===== config.mk =====
export PLATFORM = asap7
export DESIGN_NAME = button_conditioner
export DESIGN_NICKNAME = d
export VERILOG_FILES = /design/src/rtl/button_conditioner.sv
export SDC_FILE = /design/constraint.sdc
export NUM_CORES = 1
export LEC_CHECK = 0
export BUFFER_PORTS_ARGS = -buffer_cell BUFx2_ASAP7_75t_R
export CAP_MARGIN = 20
export CORE_ASPECT_RATIO = 1.4
export CORE_MARGIN = 2.5
export CORE_UTILIZATION = 55
export CORNER = TC
export CTS_CLUSTER_DIAMETER = 40
export DETAILED_ROUTE_END_ITERATION = 10
export PLACE_DENSITY_LB_ADDON = 0.05
export SLEW_MARGIN = 20
export SYNTH_ARGS = -nofsm -noshare
export SYNTH_HDL_FRONTEND = slang
export SYNTH_SLANG_ARGS = --single-unit
export TNS_END_PERCENT = 30

===== constraint.sdc =====
# times in ps, capacitances in fF
create_clock -name clk -period 350 [get_ports clk]
set_clock_uncertainty 10 [all_clocks]
set_input_delay 52.5 -clock clk [delete_from_list [all_inputs] [get_ports clk]]
set_output_delay 52.5 -clock clk [all_outputs]
set_load 5 [all_outputs]

===== src/rtl/button_conditioner.sv =====
// Synchronises and debounces active-low push buttons, producing clean levels and press/release pulses.
// Optional long-press setup-mode toggle on button 3, enabled by defining BTN_LONGPRESS_EN.
module button_conditioner #(
    parameter int NUM_BTN         = 4,
    parameter int DEBOUNCE_CYCLES = 500000,
    parameter int DB_CNT_W        = 20,
    parameter int LONG_CYCLES     = 100000000,
    parameter int LONG_CNT_W      = 27
) (
    input  logic               clk,
    input  logic               rst_n,
    input  logic [NUM_BTN-1:0] btn_raw,
    output logic [NUM_BTN-1:0] btn_db,
    output logic [NUM_BTN-1:0] press_pulse,
    output logic [NUM_BTN-1:0] release_pulse,
    output logic               setup_mode
);

    localparam int                  LONG_BTN = 3;
    localparam logic [DB_CNT_W-1:0] DB_LAST  = DB_CNT_W'(DEBOUNCE_CYCLES - 1);

    logic [NUM_BTN-1:0]  r_sync1;
    logic [NUM_BTN-1:0]  r_sync2;
    logic [NUM_BTN-1:0]  r_db;
    logic [NUM_BTN-1:0]  r_press;
    logic [NUM_BTN-1:0]  r_release;
    logic [DB_CNT_W-1:0] r_cnt     [NUM_BTN];
    logic [DB_CNT_W-1:0] w_cnt_nxt [NUM_BTN];
    logic [NUM_BTN-1:0]  w_db_nxt;

    // Idle level of the active-low pins is 1, so the synchroniser resets high.
    always_ff @(posedge clk or negedge rst_n) begin
        if (!rst_n) begin
            r_sync1 <= '1;
            r_sync2 <= '1;
        end else begin
            r_sync1 <= btn_raw;
            r_sync2 <= r_sync1;
        end
    end

    always_comb begin
        w_db_nxt = r_db;
        for (int i = 0; i < NUM_BTN; i++) begin
            w_cnt_nxt[i] = '0;
            if (r_sync2[i] != r_db[i]) begin
                if (r_cnt[i] == DB_LAST) begin
                    w_db_nxt[i] = r_sync2[i];
                end else begin
                    w_cnt_nxt[i] = r_cnt[i] + DB_CNT_W'(1);
                end
            end
        end
    end

    // Pulses are registered alongside btn_db so they line up with the new level.
    always_ff @(posedge clk or negedge rst_n) begin
        if (!rst_n) begin
            r_db      <= '1;
            r_press   <= '0;
            r_release <= '0;
            for (int i = 0; i < NUM_BTN; i++) begin
                r_cnt[i] <= '0;
            end
        end else begin
            r_db      <= w_db_nxt;
            r_press   <= r_db & ~w_db_nxt;
            r_release <= ~r_db & w_db_nxt;
            for (int i = 0; i < NUM_BTN; i++) begin
                r_cnt[i] <= w_cnt_nxt[i];
            end
        end
    end

    assign btn_db        = r_db;
    assign press_pulse   = r_press;
    assign release_pulse = r_release;

`ifdef BTN_LONGPRESS_EN
    localparam logic [LONG_CNT_W-1:0] LONG_LAST = LONG_CNT_W'(LONG_CYCLES - 1);

    logic [LONG_CNT_W-1:0] r_lcnt;
    logic                  r_fired;
    logic                  r_setup;

    // One toggle per hold: r_fired blocks further counting until the button is released.
    always_ff @(posedge clk or negedge rst_n) begin
        if (!rst_n) begin
            r_lcnt  <= '0;
            r_fired <= 1'b0;
            r_setup <= 1'b0;
        end else if (r_db[LONG_BTN]) begin
            r_lcnt  <= '0;
            r_fired <= 1'b0;
        end else if (!r_fired) begin
            if (r_lcnt == LONG_LAST) begin
                r_setup <= ~r_setup;
                r_fired <= 1'b1;
                r_lcnt  <= '0;
            end else begin
                r_lcnt <= r_lcnt + LONG_CNT_W'(1);
            end
        end
    end

    assign setup_mode = r_setup;
`else
    logic [LONG_CNT_W-1:0] w_unused_long;

    assign w_unused_long = LONG_CNT_W'(LONG_CYCLES - 1);
    assign setup_mode    = 1'b0;
`endif

endmodule


==> Yosys cells after proc, flatten, opt, wreduce, memory -nomap -nowiden <==
Index checks and enable logic that the tools add are counted.
{ "classes": {"add_sub_neg": 4, "n_mul": 0, "div": 0, "order_cmp": 0, "eq_ne": 8, "shift": 0, "mux": 16, "bitwise": 4, "reduce_logical": 0} }
{ "op_table": {"columns": ["operator", "n"], "rows": [
  ["20-bit 2-to-1 mux", 8],
  ["20-bit by 1-bit adder with 20-bit output (second input constant)", 4],
  ["20-bit by 19-bit == test with 1-bit output (second input constant)", 4],
  ["4-bit bitwise AND", 2],
  ["1-bit 2-to-1 mux", 8],
  ["4-bit inverter", 2],
  ["1-bit inequality test", 4]
]} }
{ "word_totals": {"regBits": 100, "latch_bits": 0, "mem_bits_rw": 0, "mem_bits_ro": 0, "inputBits": 6, "out_inout_bits": 13, "word_cells": 41, "mem_count": 0} }

==> Depth between registers and ports, before layout <==
Gate-level depths: netlist (run 1).
{ "logic_depth": {"depth_word": 5, "ltp_mapped": 6} }

==> Least setup slack after synthesis (run 1) <==
Ideal clock, no wire load.
{ "synth_timing": {"path_type": "register -> register", "start": "register r_cnt[0] (netlist bit)", "end": "register r_cnt[17] (netlist bit)", "setup_ps": 18.6, "t_arrival_ps": 310.0, "t_required_ps": 321.4, "setup_slack_ps": 11.4, "path_stages_with_launch": 7, "path_buffers": 1, "path_cell_list": "DFFASRHQNx1 OR5x1 OR4x1 BUFx3 OR4x1 XOR2x2 AND2x4"} }
{ "synth_rtl": {"columns": ["element", "line", "text"], "rows": [
  ["from (decl)", "27", "logic [DB_CNT_W-1:0] r_cnt [NUM_BTN];"],
  ["from (signal, indexed assignment)", "70", "r_cnt[i] <= w_cnt_nxt[i];"]
]} }

==> run_results.csv, run 1 <==
group,metric,value,unit
worst_setup_path,arrival,369,ps
global_route,grt_max_degree,34,
global_route,track_usage,0.0508,
worst_setup_path,reg2reg_slack,20,ps
floorplan,io_pins,19,
synth,synth_flop_cell,"DFFASRHQNx1",
synth,avgSynthCellArea,0.158,um^2
hold_path,hold_class,"in -> reg",
clock_network,clk_latency,66,ps
clock_network,cts.sinks,100,
synth,yosysSeqAreaShare,0.558,
clock_network,cts_buffer_depth,2,
synth,ys_warn_count,1,
drt,drc,0,
layout,num_antenna_cells,0,
synth,async_reset_ff_frac,1.00,
placed_design,dp_hpwl,767,um
drt,vias_per_cell,6.29,
clock_network,cts_tree,"done",
clock_network,cts_setup_buffers,0,
global_route,overflow,0,
floorplan,die_y,18.2,um
worst_setup_path,critical_path.max_fanout,9,
layout,final_cell_mix,"DFFASRHQNx1, TIEHIx1, AND3x1, NAND2x1, INVx1",
clock_network,cts_buffers,9,
global_route,grt_pass1_vias,4042,
status,outcome,"finished clean",
floorplan,die-area,261,um^2
flow_run,drv_cap,0,
timing,min_period,330,ps
drt,antenna_left,0,
worst_setup_path,timing.rr.start,"r_cnt[2]",
worst_setup_path,r2r-end,"r_cnt[17]",
timing,fmax,3.03,GHz
timing,finalCritPeriodShare,0.944,
layout,multi_input_area,27.5,um^2
drt,drt_pass1_iterations,4,
global_route,grt_pass1_wl,1800,um
floorplan,fp-row-count,47,
worst_setup_path,crit_path_start_kind,"flop",
floorplan,start_util,0.573,
hold_path,min_to,"r_sync1[1]",
placed_design,place_ws,26.8,ps
pwr,power,0.442,mW
placed_design,gp_congestion,0.559,
drt,via_count,4231,
timing,worstMarginPinSlew,74.5,ps
timing,hold_violations,0,
timing,tns,0,ps
worst_setup_path,worstPathRequired,389,ps
pwr,powerDensity,5540,nW/um^2
floorplan,coreArea,119,um^2
floorplan,die_x,14.4,um
layout,regArea,37.9,um^2
clock_network,clk_pin_slew_worst_paths,28,ps
drt,drt_wl_total,1050,um
clock_network,cts-root-buf,"BUFx4",
layout,fin_nets,580,
synth,syn_inst,429,
layout,layout-drive-gt1-share,0.223,
layout,nFillCells,636,
timing,slew_headroom,0.767,
timing,finalSetupViolations,0,
worst_setup_path,path_class,"reg -> reg",
synth,synth_seq_cells,100,
placed_design,portBuffers,17,
layout,syn_to_final_growth,17.5,%
worst_setup_path,worstRegToRegCells,5,
pwr,ir_drop,1.76,mV
drt,drtIter0Drc,158,
worst_setup_path,end_kind,"flop",
hold_path,min_path_cells,3,
synth,ys_types,27,
clock_network,h-tree-depth,3,
pwr,leakage,53.0,nW
hold_path,hold_start,"btn_raw[1]",
timing,setup_slack,19.7,ps
synth,syn_area,67.9,um^2
timing,slew_viol_final,0,
timing,rsz0062_at_grt,"no",
drt,drt-wirelength-per-cell,1.56,um
state kept, by name, summed over array words and instances, names as in the netlist:
name	count
r_sync2	4
r_cnt	80
press_pulse	4
r_sync1	4
btn_db	4
release_pulse	4
stage by stage:
step | cell area [um^2] | util | hold WS, ps | std cells
after floorplan | 72.3 | - | 15.8 | 528
after global placement | 77.2 | 0.651 | 36.7 | 647
after detailed placement | 77.2 | 0.651 | 37.2 | 647
after CTS | 79.8 | 0.673 | 4.89 | 673
after global routing | 79.8 | 0.673 | 1.53 | 673
final | 79.8 | 0.673 | 7.49 | 673
Yosys cell counts, types with 6 or more instances:
library cell / n / area [um^2]
NAND2x1: 47 / 4.11
OAI21x1: 16 / 1.87
DFFASRHQNx1: 100 / 37.9
BUFx2: 6 / 0.437
OR2x2: 16 / 1.40
INVx1: 41 / 1.79
XOR2x2: 17 / 2.73
OR4x1: 26 / 2.65
OR3x1: 33 / 2.89
OR5x1: 6 / 0.700
AND2x2: 20 / 1.75
AND3x1: 63 / 5.51
worst max path at each step:
| stage | startpoint | endpoint | slack (ps) | depth (start not counted) |
|---|---|---|---|---|
| after floorplan | r_cnt[0] | r_cnt[17] | 11 | 6 |
| after global placement | r_cnt[2] | r_cnt[17] | 30 | 5 |
| after detailed placement | r_cnt[2] | r_cnt[17] | 27 | 5 |
| after CTS | r_cnt[2] | r_cnt[17] | 22 | 5 |
| after global routing | r_cnt[2] | r_cnt[17] | 14 | 5 |
| final | r_cnt[2] | r_cnt[17] | 20 | 5 |
cell type report:
| type | count | area share |
|---|---|---|
| clock buffers | 14 | 0.0219 |
| well taps | 94 | 0.0343 |
| repair buffers | 44 | 0.0449 |
| tie cells | 101 | 0.0554 |
| clock inverters | 2 | 0.00201 |
| flip-flops and latches | 100 | 0.475 |
| inverters | 41 | 0.0225 |
| multi-input cells | 277 | 0.344 |
report_power, final:
group / total, mW / switching (mW) / internal (mW)
clock: 0.202 / 0.108 / 0.0946
combinational: 0.0377 / 0.0247 / 0.0130
sequential: 0.202 / 0.00395 / 0.198
worst max-delay path: stages (launching register included):
cell and delay, ps:
DFFASRHQNx1 72, OR5x1 54, OR4x1 65, OR4x1 55, XOR2x2 39, AND2x4 18
kinds of logic (layout without fill, tap and decap cells):
kind of cell / after synthesis / count (layout) / synth area share
AO/OA/AOI/OAI: 28 / 28 / 0.0466
XOR/XNOR: 21 / 21 / 0.0496
buffers and inverters: 50 / 101 / 0.0367
flip-flops: 100 / 100 / 0.558
other: 2 / 101 / 0.00129
AND/OR/NAND/NOR: 228 / 228 / 0.308
layer usage:
metal,GRT usage,routed length [um],vias up
M1,-,-,1644
M6,0,0,0
M4,0.0191,73,17
M2,0.111,399,2391
M3,0.104,562,179
M7,0,0,-
M5,0.0121,17,0
repair_timing:
action / 4_1_cts / 5_1_grt
resized for setup: 0 / 0
hold buffers: 10 / 0
hold endpoints to repair: 20 / 0
Note: power is estimated with default switching activity, not from simulation.
==> run 2: changes to the inputs <==
--- a/config.mk
+++ b/config.mk
@@ -13,7 +13,9 @@
 export CORNER = TC
 export CTS_CLUSTER_DIAMETER = 40
 export DETAILED_ROUTE_END_ITERATION = 10
+export GPL_TIMING_DRIVEN = 1
 export PLACE_DENSITY_LB_ADDON = 0.05
+export REMOVE_ABC_BUFFERS = 1
 export SLEW_MARGIN = 20
 export SYNTH_ARGS = -nofsm -noshare
 export SYNTH_HDL_FRONTEND = slang
==> constraint.sdc (replaced) <==
# times in ps, capacitances in fF
create_clock -name clk -period 346 [get_ports clk]
set_clock_uncertainty 10 [all_clocks]
set_input_delay 51.9 -clock clk [delete_from_list [all_inputs] [get_ports clk]]
set_output_delay 51.9 -clock clk [all_outputs]
set_load 5 [all_outputs]
==> run 2 against run 1 <==
The run now ends with negative hold slack unresolved. Final area decreased by 0.64%. Non-clock buffer count fell by 3. Wire length decreased by 2.4%. Sequential share of layout area is 0.31 points higher. Maximum frequency is 0.46% higher. Via count hardly changed. Clock power fell by 10%. Critical path type unchanged. Largest power group unchanged. Highest routed layer unchanged.
==> run_results.csv, run 2 (synthesized netlist as in run 1, its figures left out) <==
group,metric,value,unit
drt,via_count,4228,
drt,wl_m3,566,um
layout,final_cell_mix,"DFFASRHQNx1, TIEHIx1, AND3x1, NAND2x1, INVx1",
floorplan,die_x,14.4,um
pwr,power_switching_share,0.311,
status,violations,"negative hold slack",
pwr,seqPwrFrac,0.482,
clock_network,h-tree-depth,3,
layout,layout-drive-gt1-share,0.217,
global_route,grt_pass1_vias,4002,
clock_network,clk_latency,65,ps
timing,finalCritPeriodShare,0.950,
layout,largest_register,"r_cnt",
drt,drc,0,
placed_design,dp_hpwl,763,um
layout,regArea,37.9,um^2
worst_setup_path,reg2reg_slack,17,ps
layout,largest_reg_flops,80,
floorplan,die_y,18.2,um
clock_network,cts_setup_buffers,0,
pwr,power_frac_clock,0.428,
layout,syn_to_final_growth,16.7,%
drt,drtIter0Drc,100,
pwr,power_switching,0.132,mW
timing,worstMarginPinSlew,116,ps
pwr,ir_drop,1.83,mV
worst_setup_path,worstRegToRegCells,5,
timing,rsz0062_at_grt,"no",
layout,num_antenna_cells,0,
clock_network,cts_tree,"done",
drt,vias_per_cell,6.32,
hold_path,hold_class,"in -> async",
worst_setup_path,path_class,"reg -> reg",
drt,wl_m2,372,um
global_route,grt_pass1_wl,1770,um
worst_setup_path,critical_path.max_fanout,9,
drt,drt-wirelength-per-cell,1.54,um
floorplan,io_pins,19,
drt,antenna_left,0,
global_route,overflow,0,
worst_setup_path,crit_path_start_kind,"flop",
floorplan,die-area,261,um^2
timing,fin_hold_ws,-2.75,ps
drt,route.m4.wl,70,um
pwr,leakage,52.1,nW
floorplan,fp-row-count,47,
timing,fmax,3.04,GHz
status,outcome,"finished with violations",
layout,multi_input_area,27.5,um^2
floorplan,coreArea,119,um^2
layout,fin_nets,577,
layout,utilization,0.669,
layout,nFillCells,642,
clock_network,cts.sinks,100,
placed_design,portBuffers,17,
timing,tns,0,ps
clock_network,cts_buffer_depth,2,
pwr,powerDensity,5340,nW/um^2
pwr,power_frac_comb,0.090,
timing,slew_viol_final,0,
drt,drt_pass1_iterations,4,
clock_network,cts-root-buf,"BUFx4",
clock_network,cts_resized,0,
worst_setup_path,end_kind,"flop",
flow_run,drv_cap,0,
drt,routed.top_layer,"M5",
global_route,track_usage,0.0492,
global_route,grt_max_degree,35,
clock_network,clk_pin_slew_worst_paths,27,ps
worst_setup_path,r2r-end,"r_cnt[17]",
worst_setup_path,timing.rr.start,"r_cnt[2]",
timing,slew_headroom,0.639,
worst_setup_path,worstPathRequired,388,ps
pwr,internal-power,0.292,mW
timing,hold_violations,3,
timing,finalSetupViolations,0,
clock_network,cts_hold_buffers,9,
worst_setup_path,arrival,370,ps
drt,drt_wl_total,1030,um
clock_network,cts_buffers,9,
placed_design,gp_congestion,0.528,
floorplan,start_util,0.573,
timing,min_period,329,ps
## run 2: cell count changes in the layout (fill, tap and decap cells not counted)
cell | before | now
BUFx2 | 27 | 28
INVx4 | 1 | 0
BUFx10 | 2 | 1
BUFx6f | 2 | 3
BUFx8 | 2 | 1
BUFx3 | 16 | 13
## run 2: final cells by class
type | instances | area share
tie cells | 101 | 0.0557
clock buffers | 14 | 0.0191
repair buffers | 41 | 0.0428
clock inverters | 1 | 0.000919
inverters | 41 | 0.0226
multi-input cells | 277 | 0.346
well taps | 94 | 0.0346
flip-flops and latches | 100 | 0.478
## run 2: stage by stage
step / cells / total power, mW / setup slack, ps / instance area, um^2
2_1_floorplan: 519 / 0.233 / 5.84 / 71.6
6_report: 669 / 0.423 / 17.2 / 79.3
5_1_grt: 669 / 0.438 / 11.4 / 79.3
4_1_cts: 669 / 0.426 / 18.4 / 79.3
3_5_place_dp: 645 / 0.247 / 21.3 / 77.1
3_3_place_gp: 645 / 0.246 / 25.5 / 77.1
## run 2: power groups by stage
| stage | Sequential, mW | Clock (mW) | Combinational (mW) |
|---|---|---|---|
| after floorplan | 0.212 | 0 | 0.0211 |
| after global placement | 0.211 | 0 | 0.0358 |
| after detailed placement | 0.211 | 0 | 0.0360 |
| after CTS | 0.204 | 0.184 | 0.0379 |
| after global routing | 0.204 | 0.193 | 0.0408 |
| final | 0.204 | 0.181 | 0.0381 |
## run 2: routing by layer
| metal | global-route usage | vias to the layer above |
|---|---|---|
| M1 | - | 1637 |
| M2 | 0.102 | 2375 |
| M3 | 0.109 | 194 |
| M4 | 0.0133 | 22 |
| M5 | 0.0129 | 0 |
| M6 | 0 | 0 |
| M7 | 0 | - |
## run 2: worst max-delay path: stages, from the launching register on
cell         delay (ps)
DFFASRHQNx1          73
OR5x1                54
OR4x1                64
OR4x1                56
XOR2x2               40
AND2x4               18
## run 2: how the worst max path moves through the flow
stage                            to  depth (start not counted)  startpoint
after floorplan           r_cnt[17]                          5    r_cnt[0]
after global placement    r_cnt[17]                          5    r_cnt[2]
after detailed placement  r_cnt[17]                          5    r_cnt[2]
after CTS                 r_cnt[17]                          5    r_cnt[2]
after global routing      r_cnt[17]                          5    r_cnt[2]
final                     r_cnt[17]                          5    r_cnt[2]
==> run 3: changes to the inputs <==
--- a/config.mk
+++ b/config.mk
@@ -15,6 +15,7 @@
 export DETAILED_ROUTE_END_ITERATION = 10
 export GPL_TIMING_DRIVEN = 1
 export PLACE_DENSITY_LB_ADDON = 0.05
+export RECOVER_POWER = 25
 export REMOVE_ABC_BUFFERS = 1
 export SLEW_MARGIN = 20
 export SYNTH_ARGS = -nofsm -noshare
==> run 3 against run 2 <==
The flow now finishes without violations. Clock power barely moved. Register-to-register slack barely moved. Sequential cell count did not move. Maximum frequency barely moved. Core utilization fell by 0.20 points. Final area fell by 0.29%. Non-clock buffer count did not move. Critical path type unchanged. Critical endpoint unchanged. Largest cell class unchanged. Largest power group unchanged.
==> run_results.csv, run 3 (synthesized netlist as in run 1, its figures left out) <==
group,metric,value,unit
worst_setup_path,arrival,370,ps
floorplan,start_util,0.573,
placed_design,placed_cell_area,77.1,um^2
drt,antenna_left,0,
worst_setup_path,crit_path_start_kind,"flop",
drt,via_count,4239,
timing,hold_violations,0,
drt,drc,0,
floorplan,fp-row-count,47,
worst_setup_path,crit_chain,"OR5x1, OR4x1, OR4x1, XOR2x2, AND2x4",
placed_design,portBuffers,17,
floorplan,coreArea,119,um^2
worst_setup_path,critical_path.max_fanout,9,
timing,finalCritPeriodShare,0.950,
worst_setup_path,crit_top_cell,"OR4x1",
worst_setup_path,reg2reg_slack,17,ps
layout,layout-drive-gt1-share,0.217,
layout,num_antenna_cells,0,
timing,finalSetupViolations,0,
placed_design,gp_congestion,0.528,
clock_network,clk_latency,65,ps
clock_network,h-tree-depth,3,
global_route,grt_pass1_wl,1770,um
clock_network,cts_buffers,9,
layout,fin_area,79.1,um^2
drt,drt_pass1_iterations,4,
clock_network,cts_resized,0,
layout,final_cell_mix,"DFFASRHQNx1, TIEHIx1, AND3x1, NAND2x1, INVx1",
worst_setup_path,startpoint,"r_cnt[2]",
floorplan,die-area,261,um^2
timing,tns,0,ps
layout,largest_register,"r_cnt",
worst_setup_path,r2r-end,"r_cnt[17]",
timing,slew_viol_final,0,
timing,fin_hold_ws,8.29,ps
floorplan,die_x,14.4,um
drt,drt_wl_total,1030,um
layout,syn_to_final_growth,16.4,%
drt,drtIter0Drc,100,
flow_run,drv_cap,0,
drt,vias_per_cell,6.34,
global_route,grt_pass1_vias,4002,
clock_network,cts_setup_buffers,0,
timing,fmax,3.04,GHz
global_route,grt_max_degree,35,
clock_network,clk_pin_slew_worst_paths,27,ps
clock_network,cts.sinks,100,
layout,fin_cells,669,
worst_setup_path,timing.rr.start,"r_cnt[2]",
layout,fin_nets,577,
pwr,ir_drop,1.83,mV
pwr,leakage,51.6,nW
global_route,overflow,0,
placed_design,dp_hpwl,763,um
floorplan,io_pins,19,
global_route,track_usage,0.0492,
clock_network,cts_tree,"done",
worst_setup_path,worstRegToRegCells,5,
timing,worstMarginPinSlew,153,ps
placed_design,dp_cells,645,
pwr,powerDensity,5340,nW/um^2
clock_network,cts-root-buf,"BUFx4",
hold_path,hold_class,"in -> reg",
floorplan,die_y,18.2,um
timing,rsz0062_at_grt,"no",
worst_setup_path,worstPathRequired,388,ps
timing,min_period,329,ps
layout,largest_reg_flops,80,
clock_network,cts_buffer_depth,2,
worst_setup_path,path_class,"reg -> reg",
worst_setup_path,slowest_stage,"DFFASRHQNx1",
worst_setup_path,critPathMaxStageDelay,73,ps
worst_setup_path,end_kind,"flop",
worst_setup_path,endpoint,"r_cnt[17]",
status,outcome,"finished clean",
timing,slew_headroom,0.522,
drt,drt-wirelength-per-cell,1.54,um
run 3: changes by cell type in the layout (fill, tap and decap cells not counted):
| cell | before | now |
|---|---|---|
| BUFx2 | 28 | 32 |
| BUFx3 | 13 | 12 |
| BUFx6f | 3 | 0 |
run 3: cell type report:
type                            instances  area [um^2]
Clock buffer                           14         1.52
Clock inverter                          1       0.0729
Fill cell                             645         39.5
Inverter                               41         1.79
Multi-Input combinational cell        277         27.5
Sequential cell                       100         37.9
Tap cell                               94         2.74
Tie cell                              101         4.42
Timing Repair Buffer                   41         3.16
run 3: worst min-delay path by stage:
stage / from / endpoint / slack, ps / depth (start not counted)
6_report: btn_raw[1] / r_sync1[1] / 8 / 3
5_1_grt: btn_raw[3] / r_sync1[3] / 4 / 3
4_1_cts: rst_n / r_cnt[59] / 2 / 2
3_5_place_dp: r_sync1[0] / r_sync2[0] / 40 / 1
3_3_place_gp: r_sync1[0] / r_sync2[0] / 40 / 1
2_1_floorplan: rst_n / btn_db[0] / 15 / 0
run 3: worst max-delay path, delay by kind of cell (launching register included):
kind / cells / cell delay [ps]
xor gates and xnor gates: 1 / 40
and+or+nand+nor: 4 / 192
DFF: 1 / 73
run 3: what timing repair did:
item	CTS	global route
hold endpoints to repair	33	0
hold buffers	9	0
setup endpoints to repair	0	0
run 3: metrics by stage:
stage | worst slack, ps | power [mW] | utilization
floorplan | 5.84 | 0.233 | -
global placement | 25.5 | 0.246 | 0.650
detailed placement | 21.3 | 0.247 | 0.650
CTS | 18.4 | 0.426 | 0.669
global route | 11.4 | 0.437 | 0.667
finish | 17.2 | 0.422 | 0.667
run 3: where the power goes:
part / internal [mW] / switching (mW) / leakage (nW)
combinational: 0.0123 / 0.0247 / 35.2
sequential: 0.200 / 0.00407 / 14.5
clock: 0.0784 / 0.103 / 1.90
total: 0.291 / 0.131 / 51.6
run 3: metal layers:
layer / vias up / wire (um) / global-route usage
M7: - / 0 / 0
M6: 0 / 0 / 0
M5: 0 / 17 / 0.0129
M4: 22 / 69 / 0.0133
M3: 193 / 565 / 0.109
M2: 2387 / 374 / 0.102
M1: 1637 / - / -
